File: config.mk
export PLATFORM = ihp-sg13g2
export DESIGN_NAME = mem_port_arbiter
export DESIGN_NICKNAME = d
export VERILOG_FILES = /design/src/rtl/mem_port_pkg.sv /design/src/rtl/mem_lat_counter.sv /design/src/rtl/mem_port_arbiter.sv
export SDC_FILE = /design/constraint.sdc
export NUM_CORES = 1
export LEC_CHECK = 0
export BUFFER_PORTS_ARGS = -buffer_cell sg13g2_buf_1
export CAP_MARGIN = 20
export CELL_PAD_IN_SITES_DETAIL_PLACEMENT = 0
export CELL_PAD_IN_SITES_GLOBAL_PLACEMENT = 1
export CORE_AREA = 18 18 235 152
export CTS_CLUSTER_DIAMETER = 120
export CTS_CLUSTER_SIZE = 8
export DETAILED_ROUTE_END_ITERATION = 16
export DIE_AREA = 0 0 253 170
export GPL_ROUTABILITY_DRIVEN = 0
export GPL_TIMING_DRIVEN = 0
export PLACE_DENSITY_LB_ADDON = 0.3
export SLEW_MARGIN = 20
export SYNTH_ARGS = -nofsm -noshare
export SYNTH_HDL_FRONTEND = slang
export SYNTH_HIERARCHICAL = 1
export SYNTH_SLANG_ARGS = --single-unit
File: constraint.sdc
create_clock -name Clk -period 3.1 [get_ports Clk]
set_input_delay 0.155 -clock Clk [delete_from_list [all_inputs] [get_ports Clk]]
set_output_delay 0.155 -clock Clk [all_outputs]
set_load 0.02 [all_outputs]
File: src/rtl/mem_port_pkg.sv
// Shared types and constants for the memory-port arbiter slice.
// Ports: none (package only).
// Provides the FSM state enum, the transaction owner enum, the
// alignment mask and the latency counter width.
package mem_port_pkg;

  typedef enum logic [1:0] {
    IDLE    = 2'd0,
    RD_WAIT = 2'd1,
    WR      = 2'd2,
    DONE    = 2'd3
  } state_e;

  typedef enum logic {
    OWN_FETCH = 1'b0,
    OWN_DATA  = 1'b1
  } owner_e;

  localparam logic [1:0] MEM_ALIGN_MASK = 2'b11;

  // Read latency is at most 15, so a 4-bit counter is enough.
  localparam int CNT_W = 4;

endpackage

File: src/rtl/mem_lat_counter.sv
// Loadable down-counter that times the memory read latency.
// Latency: load takes effect at the next edge; expire_o is combinational from the count.
// Backpressure: none; the counter runs down freely once loaded and parks at 0.
// Ports: clk_i, rst_i (async active-high), load_i / load_val_i (load request and value),
//        value_o (current count), expire_o (count == 1, i.e. last wait cycle).
module mem_lat_counter
  import mem_port_pkg::*;
(
  input  logic             clk_i,
  input  logic             rst_i,
  input  logic             load_i,
  input  logic [CNT_W-1:0] load_val_i,
  output logic [CNT_W-1:0] value_o,
  output logic             expire_o
);

  logic [CNT_W-1:0] cnt_q, cnt_d;

  always_comb begin
    cnt_d = cnt_q;
    if (load_i) begin
      cnt_d = load_val_i;
    end else if (cnt_q != '0) begin
      cnt_d = cnt_q - CNT_W'(1);
    end
  end

  always_ff @(posedge clk_i or posedge rst_i) begin
    if (rst_i) begin
      cnt_q <= '0;
    end else begin
      cnt_q <= cnt_d;
    end
  end

  assign value_o  = cnt_q;
  assign expire_o = (cnt_q == CNT_W'(1));

endmodule

File: src/rtl/mem_port_arbiter.sv
// Arbitrates the single memory port between instruction fetch and load/store (data wins ties).
// Latency: load/fetch done in cycle READ_LATENCY+1 after accept, store done in cycle 2.
// Backpressure: requests are held high until done; the loser simply waits in IDLE.
// Ports: Clk, Reset_signal (async active-high); ifetch_req/addr -> ifetch_done/rdata;
//        data_req/we/addr/wdata -> data_done/rdata/err; mem_addr/wdata/wr out, mem_rdata in; busy.
// Optional build macro MEM_ALIGN_CHECK_EN: misaligned requests complete immediately
// without touching memory (data side also flags data_err). Undefined: no check, data_err=0.
module mem_port_arbiter
  import mem_port_pkg::*;
#(
  parameter int READ_LATENCY = 2,
  parameter int ADDR_W       = 32,
  parameter int DATA_W       = 32
) (
  input  logic              Clk,
  input  logic              Reset_signal,
  input  logic              ifetch_req,
  input  logic [ADDR_W-1:0] ifetch_addr,
  output logic              ifetch_done,
  output logic [DATA_W-1:0] ifetch_rdata,
  input  logic              data_req,
  input  logic              data_we,
  input  logic [ADDR_W-1:0] data_addr,
  input  logic [DATA_W-1:0] data_wdata,
  output logic              data_done,
  output logic [DATA_W-1:0] data_rdata,
  output logic              data_err,
  output logic [ADDR_W-1:0] mem_addr,
  output logic [DATA_W-1:0] mem_wdata,
  output logic              mem_wr,
  input  logic [DATA_W-1:0] mem_rdata,
  output logic              busy
);

  localparam logic [CNT_W-1:0] RL_CNT = CNT_W'(READ_LATENCY);

  state_e            state_q, state_d;
  owner_e            owner_q, owner_d;
  logic [ADDR_W-1:0] mem_addr_q, mem_addr_d;
  logic [DATA_W-1:0] mem_wdata_q, mem_wdata_d;
  logic              mem_wr_q, mem_wr_d;
  logic              ifetch_done_q, ifetch_done_d;
  logic              data_done_q, data_done_d;
  logic              data_err_q, data_err_d;
  logic [DATA_W-1:0] ifetch_rdata_q, ifetch_rdata_d;
  logic [DATA_W-1:0] data_rdata_q, data_rdata_d;

  logic              cnt_load;
  logic [CNT_W-1:0]  cnt_value;
  logic              cnt_expire;

  // Candidate request as seen in IDLE: data has fixed priority over fetch.
  logic              acc_data;
  logic              acc_we;
  logic [ADDR_W-1:0] acc_addr;
  logic              misaligned;

  assign acc_data = data_req;
  assign acc_we   = data_req & data_we;
  assign acc_addr = data_req ? data_addr : ifetch_addr;

`ifdef MEM_ALIGN_CHECK_EN
  assign misaligned = (acc_addr[1:0] & MEM_ALIGN_MASK) != 2'b00;
`else
  // No check: every address goes to memory, so data_err can never be set.
  assign misaligned = 1'b0;
`endif

  mem_lat_counter u_lat_cnt (
    .clk_i      (Clk),
    .rst_i      (Reset_signal),
    .load_i     (cnt_load),
    .load_val_i (RL_CNT),
    .value_o    (cnt_value),
    .expire_o   (cnt_expire)
  );

  always_comb begin
    state_d        = state_q;
    owner_d        = owner_q;
    mem_addr_d     = mem_addr_q;
    mem_wdata_d    = mem_wdata_q;
    mem_wr_d       = 1'b0;
    ifetch_done_d  = 1'b0;
    data_done_d    = 1'b0;
    data_err_d     = 1'b0;
    ifetch_rdata_d = ifetch_rdata_q;
    data_rdata_d   = data_rdata_q;
    cnt_load       = 1'b0;

    case (state_q)
      IDLE: begin
        if (data_req || ifetch_req) begin
          owner_d = acc_data ? OWN_DATA : OWN_FETCH;
          if (misaligned) begin
            // No memory access at all; complete in the very next cycle.
            state_d = DONE;
            if (acc_data) begin
              data_done_d = 1'b1;
              data_err_d  = 1'b1;
            end else begin
              ifetch_done_d = 1'b1;
            end
          end else begin
            mem_addr_d = acc_addr;
            if (acc_we) begin
              mem_wdata_d = data_wdata;
              mem_wr_d    = 1'b1;
              state_d     = WR;
            end else begin
              cnt_load = 1'b1;
              state_d  = RD_WAIT;
            end
          end
        end
      end

      RD_WAIT: begin
        // A zero count only happens with an out-of-range latency parameter;
        // leaving on it keeps the FSM from waiting forever.
        if (cnt_expire || (cnt_value == '0)) begin
          state_d = DONE;
          if (owner_q == OWN_DATA) begin
            data_rdata_d = mem_rdata;
            data_done_d  = 1'b1;
          end else begin
            ifetch_rdata_d = mem_rdata;
            ifetch_done_d  = 1'b1;
          end
        end
      end

      WR: begin
        state_d = DONE;
        if (owner_q == OWN_DATA) begin
          data_done_d = 1'b1;
        end else begin
          ifetch_done_d = 1'b1;
        end
      end

      DONE: begin
        state_d = IDLE;
      end

      default: begin
        state_d = IDLE;
      end
    endcase
  end

  always_ff @(posedge Clk or posedge Reset_signal) begin
    if (Reset_signal) begin
      state_q        <= IDLE;
      owner_q        <= OWN_FETCH;
      mem_addr_q     <= '0;
      mem_wdata_q    <= '0;
      mem_wr_q       <= 1'b0;
      ifetch_done_q  <= 1'b0;
      data_done_q    <= 1'b0;
      data_err_q     <= 1'b0;
      ifetch_rdata_q <= '0;
      data_rdata_q   <= '0;
    end else begin
      state_q        <= state_d;
      owner_q        <= owner_d;
      mem_addr_q     <= mem_addr_d;
      mem_wdata_q    <= mem_wdata_d;
      mem_wr_q       <= mem_wr_d;
      ifetch_done_q  <= ifetch_done_d;
      data_done_q    <= data_done_d;
      data_err_q     <= data_err_d;
      ifetch_rdata_q <= ifetch_rdata_d;
      data_rdata_q   <= data_rdata_d;
    end
  end

  assign ifetch_done  = ifetch_done_q;
  assign ifetch_rdata = ifetch_rdata_q;
  assign data_done    = data_done_q;
  assign data_rdata   = data_rdata_q;
  assign data_err     = data_err_q;
  assign mem_addr     = mem_addr_q;
  assign mem_wdata    = mem_wdata_q;
  assign mem_wr       = mem_wr_q;
  assign busy         = (state_q != IDLE);

endmodule

After elaboration in Yosys (flattened, before gate mapping)
Cells that the tools add are included.
{ "word_totals": {"mem_bits_rw": 0, "memories": 0, "input_bits": 133, "word_cells": 51, "latch_bits": 0, "rom_bits": 0, "regBits": 138} }
{ "op_classes": {"div": 0, "multipliers": 0, "order_cmp": 0, "n_reduce_logical": 12, "n_bitwise": 2, "mux": 20, "eq_ne": 6, "n_addsub": 1, "n_shift": 0} }
{ "ops": {"columns": ["cell", "n"], "rows": [
  ["32-bit two-way mux", 1],
  ["1-bit two-way mux", 11],
  ["3-bit AND reduction", 3],
  ["4-bit two-way mux", 2],
  ["2-bit one-hot mux with 4 select lines", 1],
  ["2-bit two-way mux", 3],
  ["2-bit == test, second input constant", 2],
  ["4-bit by 1-bit == test with 1-bit output, second input constant", 1],
  ["4-bit zero test", 1],
  ["2-bit inequality test, second input constant", 2],
  ["1-bit one-hot mux with 2 select lines", 2],
  ["2-bit AND reduction", 2],
  ["2-bit nonzero test", 2],
  ["4-bit nonzero test", 1],
  ["4-bit by 1-bit subtractor with 4-bit output, second input constant", 1],
  ["2-bit by 1-bit == test with 1-bit output, second input constant", 1],
  ["2-bit zero test", 1],
  ["1-bit logical OR", 2],
  ["1-bit AND", 1],
  ["1-bit NOT", 1]
]} }

Depth between registers and ports, before layout
Gate-level depths: netlist of run 1.
{ "depth": {"depth_word": 5, "depth_mapped": 8, "depth_no_buf": 6} }

Hierarchy
Netlist of run 1, hierarchy kept.
{ "modules_own_cells": {"columns": ["module", "area_per_inst_um2", "cells_each", "n_inst", "seq_area_each_um2"], "rows": [
  ["mem_port_arbiter", 10521.7, 530, 1, 6564.5],
  ["mem_lat_counter", 377.4, 21, 1, 196.0]
]} }

Least setup slack after synthesis of run 1
OpenSTA, ideal clock, no wires.
{ "synth_path": {"path_kind": "input -> register", "start": "input data_req", "end": "register u_lat_cnt.cnt_q[2], in the netlist u_lat_cnt/value_o[2]", "setup_time_ns": 0.122, "arrival_time_ns": 0.885, "n_path_buf": 2, "stages": 5, "required_ns": 2.978, "path_slack_ns": 2.094, "cell_sequence": "buf_2 buf_2 mux2_1 nor2_1 mux2_1"} }
{ "synth_between": {"elab_chain_cells": 5} }
{ "synth_lines": {"columns": ["item", "line_no", "text"], "rows": [
  ["from (decl)", "mem_port_arbiter.sv:21", "input logic data_req,"],
  ["1-bit AND", "mem_port_arbiter.sv:59", "assign acc_we = data_req & data_we;"],
  ["1-bit two-way mux", "mem_port_arbiter.sv:106", "if (acc_we) begin"],
  ["1-bit two-way mux (*)", "mem_port_arbiter.sv:93", "if (data_req || ifetch_req) begin"],
  ["1-bit two-way mux (*)", "mem_port_arbiter.sv:91", "case (state_q)"],
  ["net cnt_load", "mem_port_arbiter.sv:48", "logic cnt_load;"],
  ["4-bit two-way mux or 2-bit nonzero test (tied branches)", null, null],
  ["to (signal assigned)", "mem_lat_counter.sv:32", "cnt_q <= cnt_d;"],
  ["to (decl)", "mem_lat_counter.sv:17", "logic [CNT_W-1:0] cnt_q, cnt_d;"]
]} }
Mark *: on every way through the listed nets, which the timed path passes. The rest lies on a longest branch.
A chain may end at the register's enable or synchronous reset.

Worst setup path in the final report of run 1
{ "layout_path": {"start": "register u_lat_cnt.cnt_q[3], in the netlist u_lat_cnt/value_o[3]", "end": "register data_rdata_q[8], in the netlist data_rdata[8]"} }
{ "layout_between": {"elab_chain_cells": 3} }
{ "layout_lines": {"columns": ["item", "line_no", "text"], "rows": [
  ["4-bit by 1-bit == test with 1-bit output", "mem_lat_counter.sv:37", "assign expire_o = (cnt_q == CNT_W'(1));"],
  ["net cnt_expire", "mem_port_arbiter.sv:50", "logic cnt_expire;"],
  ["1-bit logical OR", "mem_port_arbiter.sv:121", "if (cnt_expire || (cnt_value == '0)) begin"],
  ["3-bit AND reduction (no source line)", null, null],
  ["to (signal assigned)", "mem_port_arbiter.sv:174", "data_rdata_q <= data_rdata_d;"],
  ["to (decl)", "mem_port_arbiter.sv:46", "logic [DATA_W-1:0] data_rdata_q, data_rdata_d;"]
]} }
The timed path passes the listed nets, and every way through them passes these cells.

==> out/qor.txt, run 1 <==
Metal3 wire length - 12.7 mm
Final Instance Area - 0.0160 mm^2
Largest net degree at the start of global routing - 17
Tmin final - 1350 ps
Synth top cells by count - 138 x dfrbpq_1, 98 x o21ai_1, 96 x nand2_1
Max-Cap Viols - 0
Tot Pwr - 8.49 mW
Final Max Slew Viols - 0
Max-fanout violation count - 1
Setup TNS - 0 ps
Die Span Y - 170 um
Startpoint types - flop
Placed Area - 0.0133 mm^2
Number of synthesized register bits - 138
Power density cells - 531 mW/mm^2
First DRT Iteration DRCs - 223
Post-Route WL - 30.6 mm
Type of the most critical hold path - in -> reg
Inst Count DP - 877
Count leader, synth - dfrbpq_1
Crit Path Category - reg -> reg
Synth cell types - 30
Final Hold Vio Count - 0
Clock Latency Late Sink - 360 ps
Initial antenna violation count - 0
DR vias - 5664
CTS tree - built
WP data arrival - 1570 ps
Sequential element share of the synthesized area - 62.0%
Synthesized instance count - 551
Top-area cell type share of the netlist area - 62.0%
R2R Path End - data_rdata[8]
P&R area growth vs syn - 46.6%
Share of cells above drive strength 1 - 8.94%
Status - complete, but fails checks
CTS Buf Count - 49
Final period util - 43.5%
WP data required - 3320 ps
Top cells by area, synth - dfrbpq_1 62%, o21ai_1 8.2%, nand2_1 6.4%, mux2_1 6.2%, a21oi_1 3.1%
Maximum vdd drop - 8.70 mV
Crit path capture - data_rdata[8]
Final worst-path setup slack - 1750 ps
Residual DRC - 0
Setup violators final - 0
PortBufs - 263
Io pins - 266
Failing checks - max-fanout violations
Worst setup path startpoint - u_lat_cnt/value_o[3]
Sum of routed wire segments on Metal2 - 17.5 mm
H-tree levels - 5
Clock Skew - 7.66 ps
Metal4 WL - 382 um
Core Region - 0.0286 mm^2
Antenna Nets Post-Route - 0
CP Max Fanout - 8
First-pass GRT wire length - 45.7 mm
Worst Reg-to-Reg Cells - 9
Die W - 253 um
Layout net count - 1132
Vias in the first global route - 6092
R2R setup slack - 1750 ps
Clock transition at the registers of the reported paths - 30 ps
CTS Buffer Depth - 3
Ant. Diodes - 0
Yosys warning count - 4
Netlist Area Pre-Place - 0.0109 mm^2
Starting Density - 38.1%
RSZ-0062 raised after global routing - no
Post-synth top area cell - dfrbpq_1
Postcts setup bufs - 0
CP Capture Type - flop
Synth Flop Type - dfrbpq_1
Vias per Instance - 5.62
Worst Max-Slew Pin Slew - 260 ps
Total Routing Usage GR - 9.27%
Grt total ovfl - 0
Slew HR - 89.6%
# hold bufs at CTS - 71
Finished Layout Cells - 1007
Fmax - 742 MHz
CTS Sinks - 138
Drt first pass iters - 4
Row count - 35
Avg Inst Size Synth - 19.8 um^2
Dpl ws - 1570 ps
Root Buffer - buf_8
Max Used Layer - Metal4
Leak - 925 nW
Tap cell count - 0
Routed len/inst - 30.4 um
# resized after CTS - 0
Die area - 0.0430 mm^2
Hpwl dp - 23.5 mm
Worst r2r src - u_lat_cnt/value_o[3]
==> metrics by stage <==
step | util, % | hold WS, ps
4_1_cts | 55.8 | 0.564
3_5_place_dp | 46.3 | 274
2_1_floorplan | - | 274
5_1_grt | 55.8 | 5.40
3_3_place_gp | 44.8 | 269
6_report | 55.8 | 13.0
==> critical path: stages, from the launching register on <==
cell	delay [ps]
dfrbpq_1	230
nor3_2	130
and2_1	120
inv_1	50
nand2_2	50
nand3_1	90
buf_4	130
buf_16	90
buf_1	160
o21ai_1	150
==> sequential cells by signal (all words and copies together) (netlist names) <==
register	cells
ifetch_done	1
state_q	2
mem_wr	1
mem_wdata	32
data_rdata	32
mem_addr	32
data_done	1
u_lat_cnt/value_o	4
ifetch_rdata	32
owner_q	1
==> power breakdown <==
group	internal, mW	switching, mW
sequential	3.59	0.287
clock	1.54	0.659
combinational	0.936	1.48
==> area by class of cell <==
class | instances | area (um^2)
timing repair buffer | 394 | 3500
sequential | 138 | 6760
clock inverter | 10 | 54.4
inverter | 9 | 49.0
buffer | 44 | 624
tie | 5 | 36.3
clock buffer | 49 | 1500
fill | 1526 | 12700
multi-input combinational | 358 | 3450
==> cell families after synthesis <==
logic type      synth area share (%)
compound gates                  11.7
simple gates                    13.8
mux                             6.16
flops                           62.0
other cells                    0.133
buf+inv                         6.18
==> layer usage <==
layer / GRT usage, % / vias to the layer above
Metal3: 14.2 / 87
Metal2: 24.1 / 2695
Metal1: - / 2882
Metal5: 0 / -
Metal4: 0 / 0
==> worst min-delay path by stage <==
stage	start	end	slack (ps)	cells after the start
2_1_floorplan	mem_rdata[0]	ifetch_rdata[0]	270	2
3_3_place_gp	data_rdata[23]	data_rdata[23]	270	2
3_5_place_dp	mem_addr[9]	mem_addr[9]	270	2
4_1_cts	data_addr[17]	mem_addr[17]	0.6	3
5_1_grt	mem_rdata[29]	data_rdata[29]	5	3
6_report	mem_rdata[29]	data_rdata[29]	10	3
==> placed cells by master, fill, tap and decap left out <==
cell type        n
nor2b_2          1
tielo            4
nor4_1           1
buf_8           38
and3_1           1
a22oi_1          2
buf_4           11
nand2_1         96
nor2_1           2
and2_1           2
o21ai_1         98
tiehi            1
nand3_1         35
dlygate4sd3_1   71
a21oi_1         37
buf_16          19
nor2_2           2
dfrbpq_1       138
nand3b_1         1
nand2b_1         2
or4_1            1
nand4_1          1
nor3_1           2
nor3_2           1
inv_1           19
a21o_1           2
buf_1          332
nor2b_1         32
mux2_1          37
nand2_2          2
buf_2           16
Power figures use the tool's default switching activity.
==> inputs of run 2 (changes only) <==
--- a/config.mk
+++ b/config.mk
@@ -9,11 +9,11 @@
 export CAP_MARGIN = 20
 export CELL_PAD_IN_SITES_DETAIL_PLACEMENT = 0
 export CELL_PAD_IN_SITES_GLOBAL_PLACEMENT = 1
-export CORE_AREA = 18 18 235 152
+export CORE_AREA = 18 18 247 159
 export CTS_CLUSTER_DIAMETER = 120
 export CTS_CLUSTER_SIZE = 8
 export DETAILED_ROUTE_END_ITERATION = 16
-export DIE_AREA = 0 0 253 170
+export DIE_AREA = 0 0 265 177
 export GPL_ROUTABILITY_DRIVEN = 0
 export GPL_TIMING_DRIVEN = 0
 export PLACE_DENSITY_LB_ADDON = 0.3
==> constraint.sdc (replaced) <==
create_clock -name Clk -period 1.2 [get_ports Clk]
set_input_delay 0.06 -clock Clk [delete_from_list [all_inputs] [get_ports Clk]]
set_output_delay 0.06 -clock Clk [all_outputs]
set_load 0.02 [all_outputs]
==> run 2 against run 1 <==
The run still ends with max-fanout violations unresolved. Routed wire length about the same. Utilization decreased by 1.5 points. Via count increased by 1.5%. Critical path type unchanged. Critical endpoint is now data_rdata[22].
==> out/qor.txt, run 2 (synthesis results as in run 1) <==
Status - complete, but fails checks
Failing checks - max-fanout violations
Die W - 265 um (+4.7%)
Worst Path Buf+Inv - 4 (unchanged)
Setup TNS - 0 ps (unchanged)
Max-fanout violation count - 1 (unchanged)
Grt total ovfl - 0 (unchanged)
Critical path's largest stage delay - 190 ps (-40 ps)
Final Max Slew Viols - 0 (unchanged)
Post-Route WL - 30.6 mm (about the same)
Antenna Nets Post-Route - 0 (unchanged)
R2R Path End - data_rdata[22]
Fmax - 857 MHz (+15%)
Residual DRC - 0 (unchanged)
Clock transition at the registers of the reported paths - 30 ps (about the same)
Worst setup path startpoint - u_lat_cnt/value_o[1]
Switching power of the nets - 6.27 mW (+160%)
Share of cells above drive strength 1 - 12.5% (+3.6 points)
Worst Max-Slew Pin Slew - 278 ps (+17.7 ps)
R2R setup slack - 30 ps (-1720 ps)
Metal3 Use GR - 14.5% (+0.30 points)
Critical-path top delay cell - dfrbpq_2
Tot Pwr - 22.5 mW (+170%)
Worst path most repeated cell - buf_16
Max-Cap Viols - 0 (unchanged)
Die Span Y - 177 um (+4.1%)
Gate power share - 30.6% (+2.1 points)
Number of fill cells - 1768 (+16%)
GRT busiest layer - Metal2
Commonest cells after routing, fill and taps aside - 309 x buf_1, 134 x dfrbpq_1, 130 x dlygate4sd3_1
CTS Buf Count - 49 (unchanged)
Die area - 0.0469 mm^2 (+9.1%)
Hpwl dp - 23.0 mm (-2.4%)
CP Max Fanout - 8 (unchanged)
Ant. Diodes - 0 (unchanged)
WP data required - 1420 ps (-1900 ps)
First-pass GRT wire length - 45.7 mm (about the same)
First DRT Iteration DRCs - 189 (-15%)
Initial antenna violation count - 0 (unchanged)
Cell Int Power - 16.2 mW (+170%)
CP Capture Type - flop
Setup violators final - 0 (unchanged)
CP Depth - 8 (-1)
Tap cell count - 0 (unchanged)
Type of the most critical hold path - in -> async
Delay-heaviest family, CP - simple AND/OR/NAND/NOR gates
Switching Share - 27.9% (-0.77 points)
Crit path capture - data_rdata[22]
Layout net count - 1204 (+6.4%)
Metal4 Use GR - 0% (unchanged)
Row count - 37 (+5.7%)
Leak - 1070 nW (+15%)
DR vias - 5749 (+1.5%)
Io pins - 266 (unchanged)
Startpoint types - flop
WP data arrival - 1390 ps (-180 ps)
Slew HR - 88.9% (-0.71 points)
Crit Path Category - reg -> reg
P&R area growth vs syn - 59.1%
PortBufs - 263 (unchanged)
H-tree levels - 5 (unchanged)
Clock Skew - 5.66 ps (-2.00 ps)
Clk pwr share - 25.2% (-0.7 points)
Metal2 usage - 19.9% (-4.2 points)
Clock Latency Late Sink - 360 ps (about the same)
Drt first pass iters - 4 (unchanged)
Sequential cell fraction of total power - 44.2% (-1.4 points)
Power density cells - 1300 mW/mm^2 (+140%)
Starting Density - 34.1% (-3.9 points)
Worst r2r src - u_lat_cnt/value_o[1]
Maximum vdd drop - 49.0 mV (+460%)
Vias in the first global route - 6374 (+4.6%)
Core Region - 0.0320 mm^2 (+12%)
Vias per Instance - 5.33 (-5.3%)
Final Hold Vio Count - 0 (unchanged)
Worst Reg-to-Reg Cells - 8 (-1)
CTS Buffer Depth - 3 (unchanged)
Commonest non-fill, non-tap cell in the layout - buf_1
Total Routing Usage GR - 8.48% (-0.80 points)
Tmin final - 1170 ps (-181 ps)
Routed len/inst - 28.3 um (-6.7%)
Root Buffer - buf_8
Final period util - 97.3% (+54 points)
Dpl ws - -161 ps (-1730 ps)
Final worst-path setup slack - 32.6 ps (-1720 ps)
CTS tree - built
CP Cell Sequence - buf_2, or4_1, nand2_2, nand3_1, buf_8, buf_16, buf_16, o21ai_1
RSZ-0062 raised after global routing - yes
CTS Sinks - 138 (unchanged)
Largest net degree at the start of global routing - 17 (unchanged)
==> run 2: cell count changes in the layout (fill, tap and decap cells not counted), sizes merged <==
cell / change
buf: +13
dlygate4sd3: +59
==> run 2: worst min-delay path by stage <==
stage	from	end	slack [ps]	cells past startpoint
2_1_floorplan	mem_rdata[0]	ifetch_rdata[0]	180	2
4_1_cts	Reset_signal	u_lat_cnt/value_o[2]	20	2
6_report	Reset_signal	u_lat_cnt/value_o[2]	30	2
5_1_grt	Reset_signal	u_lat_cnt/value_o[2]	20	2
3_3_place_gp	mem_rdata[22]	data_rdata[22]	250	3
3_5_place_dp	mem_rdata[22]	ifetch_rdata[22]	250	3
==> run 2: metrics by stage <==
stage,area (um^2),utilization (%),hold slack (ps),std cells
floorplan,10900,-,179,554
global placement,12800,40.2,246,817
detailed placement,13300,41.6,249,878
CTS,17100,53.5,16.1,1074
global route,17300,54.3,20.9,1079
finish,17300,54.3,34.8,1079
==> run 2: power groups by stage <==
stage | logic, mW | registers, mW | clock network (mW)
after global placement | 5.88 | 9.96 | 0
after global routing | 7.52 | 10.1 | 5.99
after detailed placement | 6.14 | 9.98 | 0
final | 6.89 | 9.95 | 5.68
after CTS | 6.63 | 9.95 | 5.74
after floorplan | 2.63 | 11.0 | 0
==> run 2: metal layers <==
layer   wire (um)  vias up
Metal4        192        0
Metal2      16300     2679
Metal5          0        -
Metal1          -     3029
Metal3      14100       41
==> run 2: repair_timing <==
action	4_1_cts	5_1_grt
endpoints found under the setup margin	111	107
pin swaps	6	20
resized for setup	31	37
hold buffers	130	0
hold endpoints to repair	131	0
setup buffers	8	5
==> run 2: final cells by class <==
type	count	area [um^2]	share of cell area, %
plain buffers	43	637	3.67
clock buffers	49	1500	8.68
clock inverters	10	54.4	0.314
inverters	9	56.2	0.324
multi-input cells	358	3460	20.0
flip-flops and latches	138	6770	39.0
tie cells	5	36.3	0.209
repair buffers	467	4820	27.8
==> inputs of run 3 (changes only) <==
--- a/config.mk
+++ b/config.mk
@@ -5,6 +5,7 @@
 export SDC_FILE = /design/constraint.sdc
 export NUM_CORES = 1
 export LEC_CHECK = 0
+export ABC_CLOCK_PERIOD_IN_PS = 900
 export BUFFER_PORTS_ARGS = -buffer_cell sg13g2_buf_1
 export CAP_MARGIN = 20
 export CELL_PAD_IN_SITES_DETAIL_PLACEMENT = 0
@@ -16,6 +17,7 @@
 export DIE_AREA = 0 0 265 177
 export GPL_ROUTABILITY_DRIVEN = 0
 export GPL_TIMING_DRIVEN = 0
+export HOLD_SLACK_MARGIN = 0.12
 export PLACE_DENSITY_LB_ADDON = 0.3
 export SLEW_MARGIN = 20
 export SYNTH_ARGS = -nofsm -noshare
==> constraint.sdc (replaced) <==
create_clock -name Clk -period 0.9 [get_ports Clk]
set_input_delay 0.045 -clock Clk [delete_from_list [all_inputs] [get_ports Clk]]
set_output_delay 0.045 -clock Clk [all_outputs]
set_load 0.02 [all_outputs]
==> run 3 against run 2 <==
The run ends with max-fanout violations, negative setup slack unresolved. Critical path depth grew 1. Maximum frequency grew 2.0%. Count of clock-buffer cells in the layout stayed put. Critical path type unchanged. Largest power group unchanged.
==> out/qor.txt, run 3 (synthesis results as in run 1) <==
Placed Area - 0.0135 mm^2 (+1.3%)
Worst Min Path Start - data_req
CTS Buf Count - 49 (unchanged)
Number of fill cells - 1608 (-9.0%)
Final period util - 127% (+30 points)
Status - complete, but fails checks
Worst Reg-to-Reg Cells - 9 (+1)
Startpoint types - flop
Tot Pwr - 32.6 mW (+45%)
Residual DRC - 0 (unchanged)
Critical-path top delay cell - dfrbpq_2
Failing checks - max-fanout violations, negative setup slack
Clock Latency Late Sink - 360 ps (about the same)
R2R Path End - data_rdata[18]
Vias per Instance - 5.44 (+2.2%)
Final Max Slew Viols - 0 (unchanged)
Type of the most critical hold path - in -> reg
Largest net degree at the start of global routing - 17 (unchanged)
Drt first pass iters - 4 (unchanged)
Power density cells - 1700 mW/mm^2 (+31%)
Multi-input logic area - 0.00355 mm^2 (+2.6%)
Register area - 0.00677 mm^2 (about the same)
Worst path most repeated cell - buf_16
Switching Share - 27.7% (-0.15 points)
Total Routing Usage GR - 9.42% (+0.95 points)
Final worst-path setup slack - -245 ps (-277 ps)
CTS tree - built
Routed len/inst - 30.2 um (+6.4%)
Switching power of the nets - 9.04 mW (+44%)
Worst r2r src - u_lat_cnt/value_o[2]
Grt total ovfl - 0 (unchanged)
DR vias - 6113 (+6.3%)
Clk pwr share - 23.3% (-1.9 points)
Io pins - 266 (unchanged)
Ant. Diodes - 0 (unchanged)
Sequential cell fraction of total power - 41.0% (-3.2 points)
Cell Int Power - 23.6 mW (+45%)
Final Hold Vio Count - 0 (unchanged)
CTS Sinks - 138 (unchanged)
Die Span Y - 177 um (unchanged)
Antenna Nets Post-Route - 0 (unchanged)
Clock transition at the registers of the reported paths - 30 ps (about the same)
Layout net count - 1248 (+3.7%)
Initial antenna violation count - 0 (unchanged)
Worst Path Buf+Inv - 4 (unchanged)
Worst Max-Slew Pin Slew - 258 ps (-19.8 ps)
Core Region - 0.0320 mm^2 (unchanged)
Crit Path Category - reg -> reg
R2R setup slack - -240 ps (-280 ps)
Max-fanout violation count - 1 (unchanged)
WP data arrival - 1370 ps (-20 ps)
Starting Density - 34.1% (unchanged)
CP Max Fanout - 8 (unchanged)
Post-Route WL - 33.9 mm (+11%)
Slew HR - 89.7% (+0.79 points)
Commonest cells after routing, fill and taps aside - 332 x buf_1, 136 x dlygate4sd3_1, 132 x dfrbpq_1
Tap cell count - 0 (unchanged)
Finished Core Util - 60.0% (+5.7 points)
Share of cells above drive strength 1 - 15.7% (+3.2 points)
Delay-heaviest family, CP - simple AND/OR/NAND/NOR gates
Maximum vdd drop - 27.5 mV (-44%)
Setup violators final - 135 (+135)
PortBufs - 263 (unchanged)
RSZ-0062 raised after global routing - yes
Die W - 265 um (unchanged)
Max-Cap Viols - 0 (unchanged)
Die area - 0.0469 mm^2 (unchanged)
Clock Skew - 6.70 ps (+1.03 ps)
Tmin final - 1140 ps (-22.6 ps)
P&R area growth vs syn - 75.8%
WHS - 211 ps (+177 ps)
Final Instance Area - 0.0192 mm^2 (+11%)
Critical path's largest stage delay - 200 ps (about the same)
Row count - 37 (unchanged)
First-pass GRT wire length - 49.9 mm (+9.2%)
Commonest non-fill, non-tap cell in the layout - buf_1
WP data required - 1130 ps (-290 ps)
WHS Path Cells - 5
WHS Endpoint - mem_addr[17]
First DRT Iteration DRCs - 226 (+20%)
Root Buffer - buf_8
Dpl ws - -449 ps (-289 ps)
Fmax - 873 MHz (+2.0%)
Vias in the first global route - 6530 (+2.4%)
Hpwl dp - 24.1 mm (+4.7%)
CTS Buffer Depth - 3 (unchanged)
H-tree levels - 5 (unchanged)
Gate power share - 35.7% (+5.1 points)
Leak - 1010 nW (-5.7%)
CP Cell Sequence - nor3_2, and2_2, inv_2, nand2_2, nand3_1, buf_8, buf_16, buf_16, o21ai_1
CP Capture Type - flop
run 3: changes by cell type in the layout (fill, tap and decap cells not counted), moves of 2 or more:
cell,delta
a21oi_1,-2
a21oi_2,+2
buf_1,+23
buf_16,+31
buf_2,-23
buf_4,-11
buf_8,+18
dfrbpq_1,-2
dfrbpq_2,+2
dlygate4sd3_1,+6
nand2_1,-19
nand2_2,+19
run 3: area by class of cell:
type / instances / share of cell area, %
plain buffers: 38 / 4.40
clock buffers: 49 / 7.85
clock inverters: 10 / 0.284
inverters: 9 / 0.322
multi-input cells: 358 / 18.5
flip-flops and latches: 138 / 35.3
tie cells: 5 / 0.189
repair buffers: 516 / 33.1
run 3: timing repair:
action,CTS,global route
hold buffers,136,0
resized for setup,160,35
hold endpoints to repair,137,0
setup endpoints to repair,133,144
pin swaps,85,18
setup buffers,34,26
run 3: worst reg2reg max path, delay by kind of cell, from the launching register on:
| family | cells | stage delay (ps) |
|---|---|---|
| AND/OR/NAND/NOR | 4 | 410 |
| AO/OA/AOI/OAI | 1 | 90 |
| buffers and inverters | 4 | 300 |
| flip-flops | 1 | 200 |
run 3: stage by stage:
stage	setup TNS (ps)	instances
after detailed placement	-50910	878
after floorplan	-3390	554
after CTS	-18020	1106
final	-19240	1123
after global routing	-26180	1123
after global placement	-61250	817
run 3: how the worst max path moves through the flow:
stage	start	to	cells after the start	slack [ps]
after CTS	u_lat_cnt/value_o[2]	data_rdata[2]	9	-250
after global routing	u_lat_cnt/value_o[2]	data_rdata[11]	9	-300
after detailed placement	state_q[1]	mem_wdata[10]	7	-450
final	u_lat_cnt/value_o[2]	data_rdata[18]	9	-240
after global placement	Reset_signal	mem_wdata[17]	2	-420
after floorplan	u_lat_cnt/value_o[1]	data_rdata[10]	8	-90
run 3: power by group through the flow:
stage / Sequential, mW / Clock, mW / Combinational (mW)
2_1_floorplan: 14.7 / 0 / 3.72
3_3_place_gp: 13.3 / 0 / 8.12
3_5_place_dp: 13.3 / 0 / 8.46
4_1_cts: 13.4 / 7.68 / 11.4
5_1_grt: 13.6 / 8.00 / 12.5
6_report: 13.4 / 7.59 / 11.7
run 3: routing by layer:
layer | global-route usage, % | vias to the layer above | wire length (um)
Metal5 | 0 | - | 10
Metal3 | 14.9 | 131 | 14400
Metal4 | 0.214 | 4 | 745
Metal2 | 23.5 | 2855 | 18700
Metal1 | - | 3123 | -
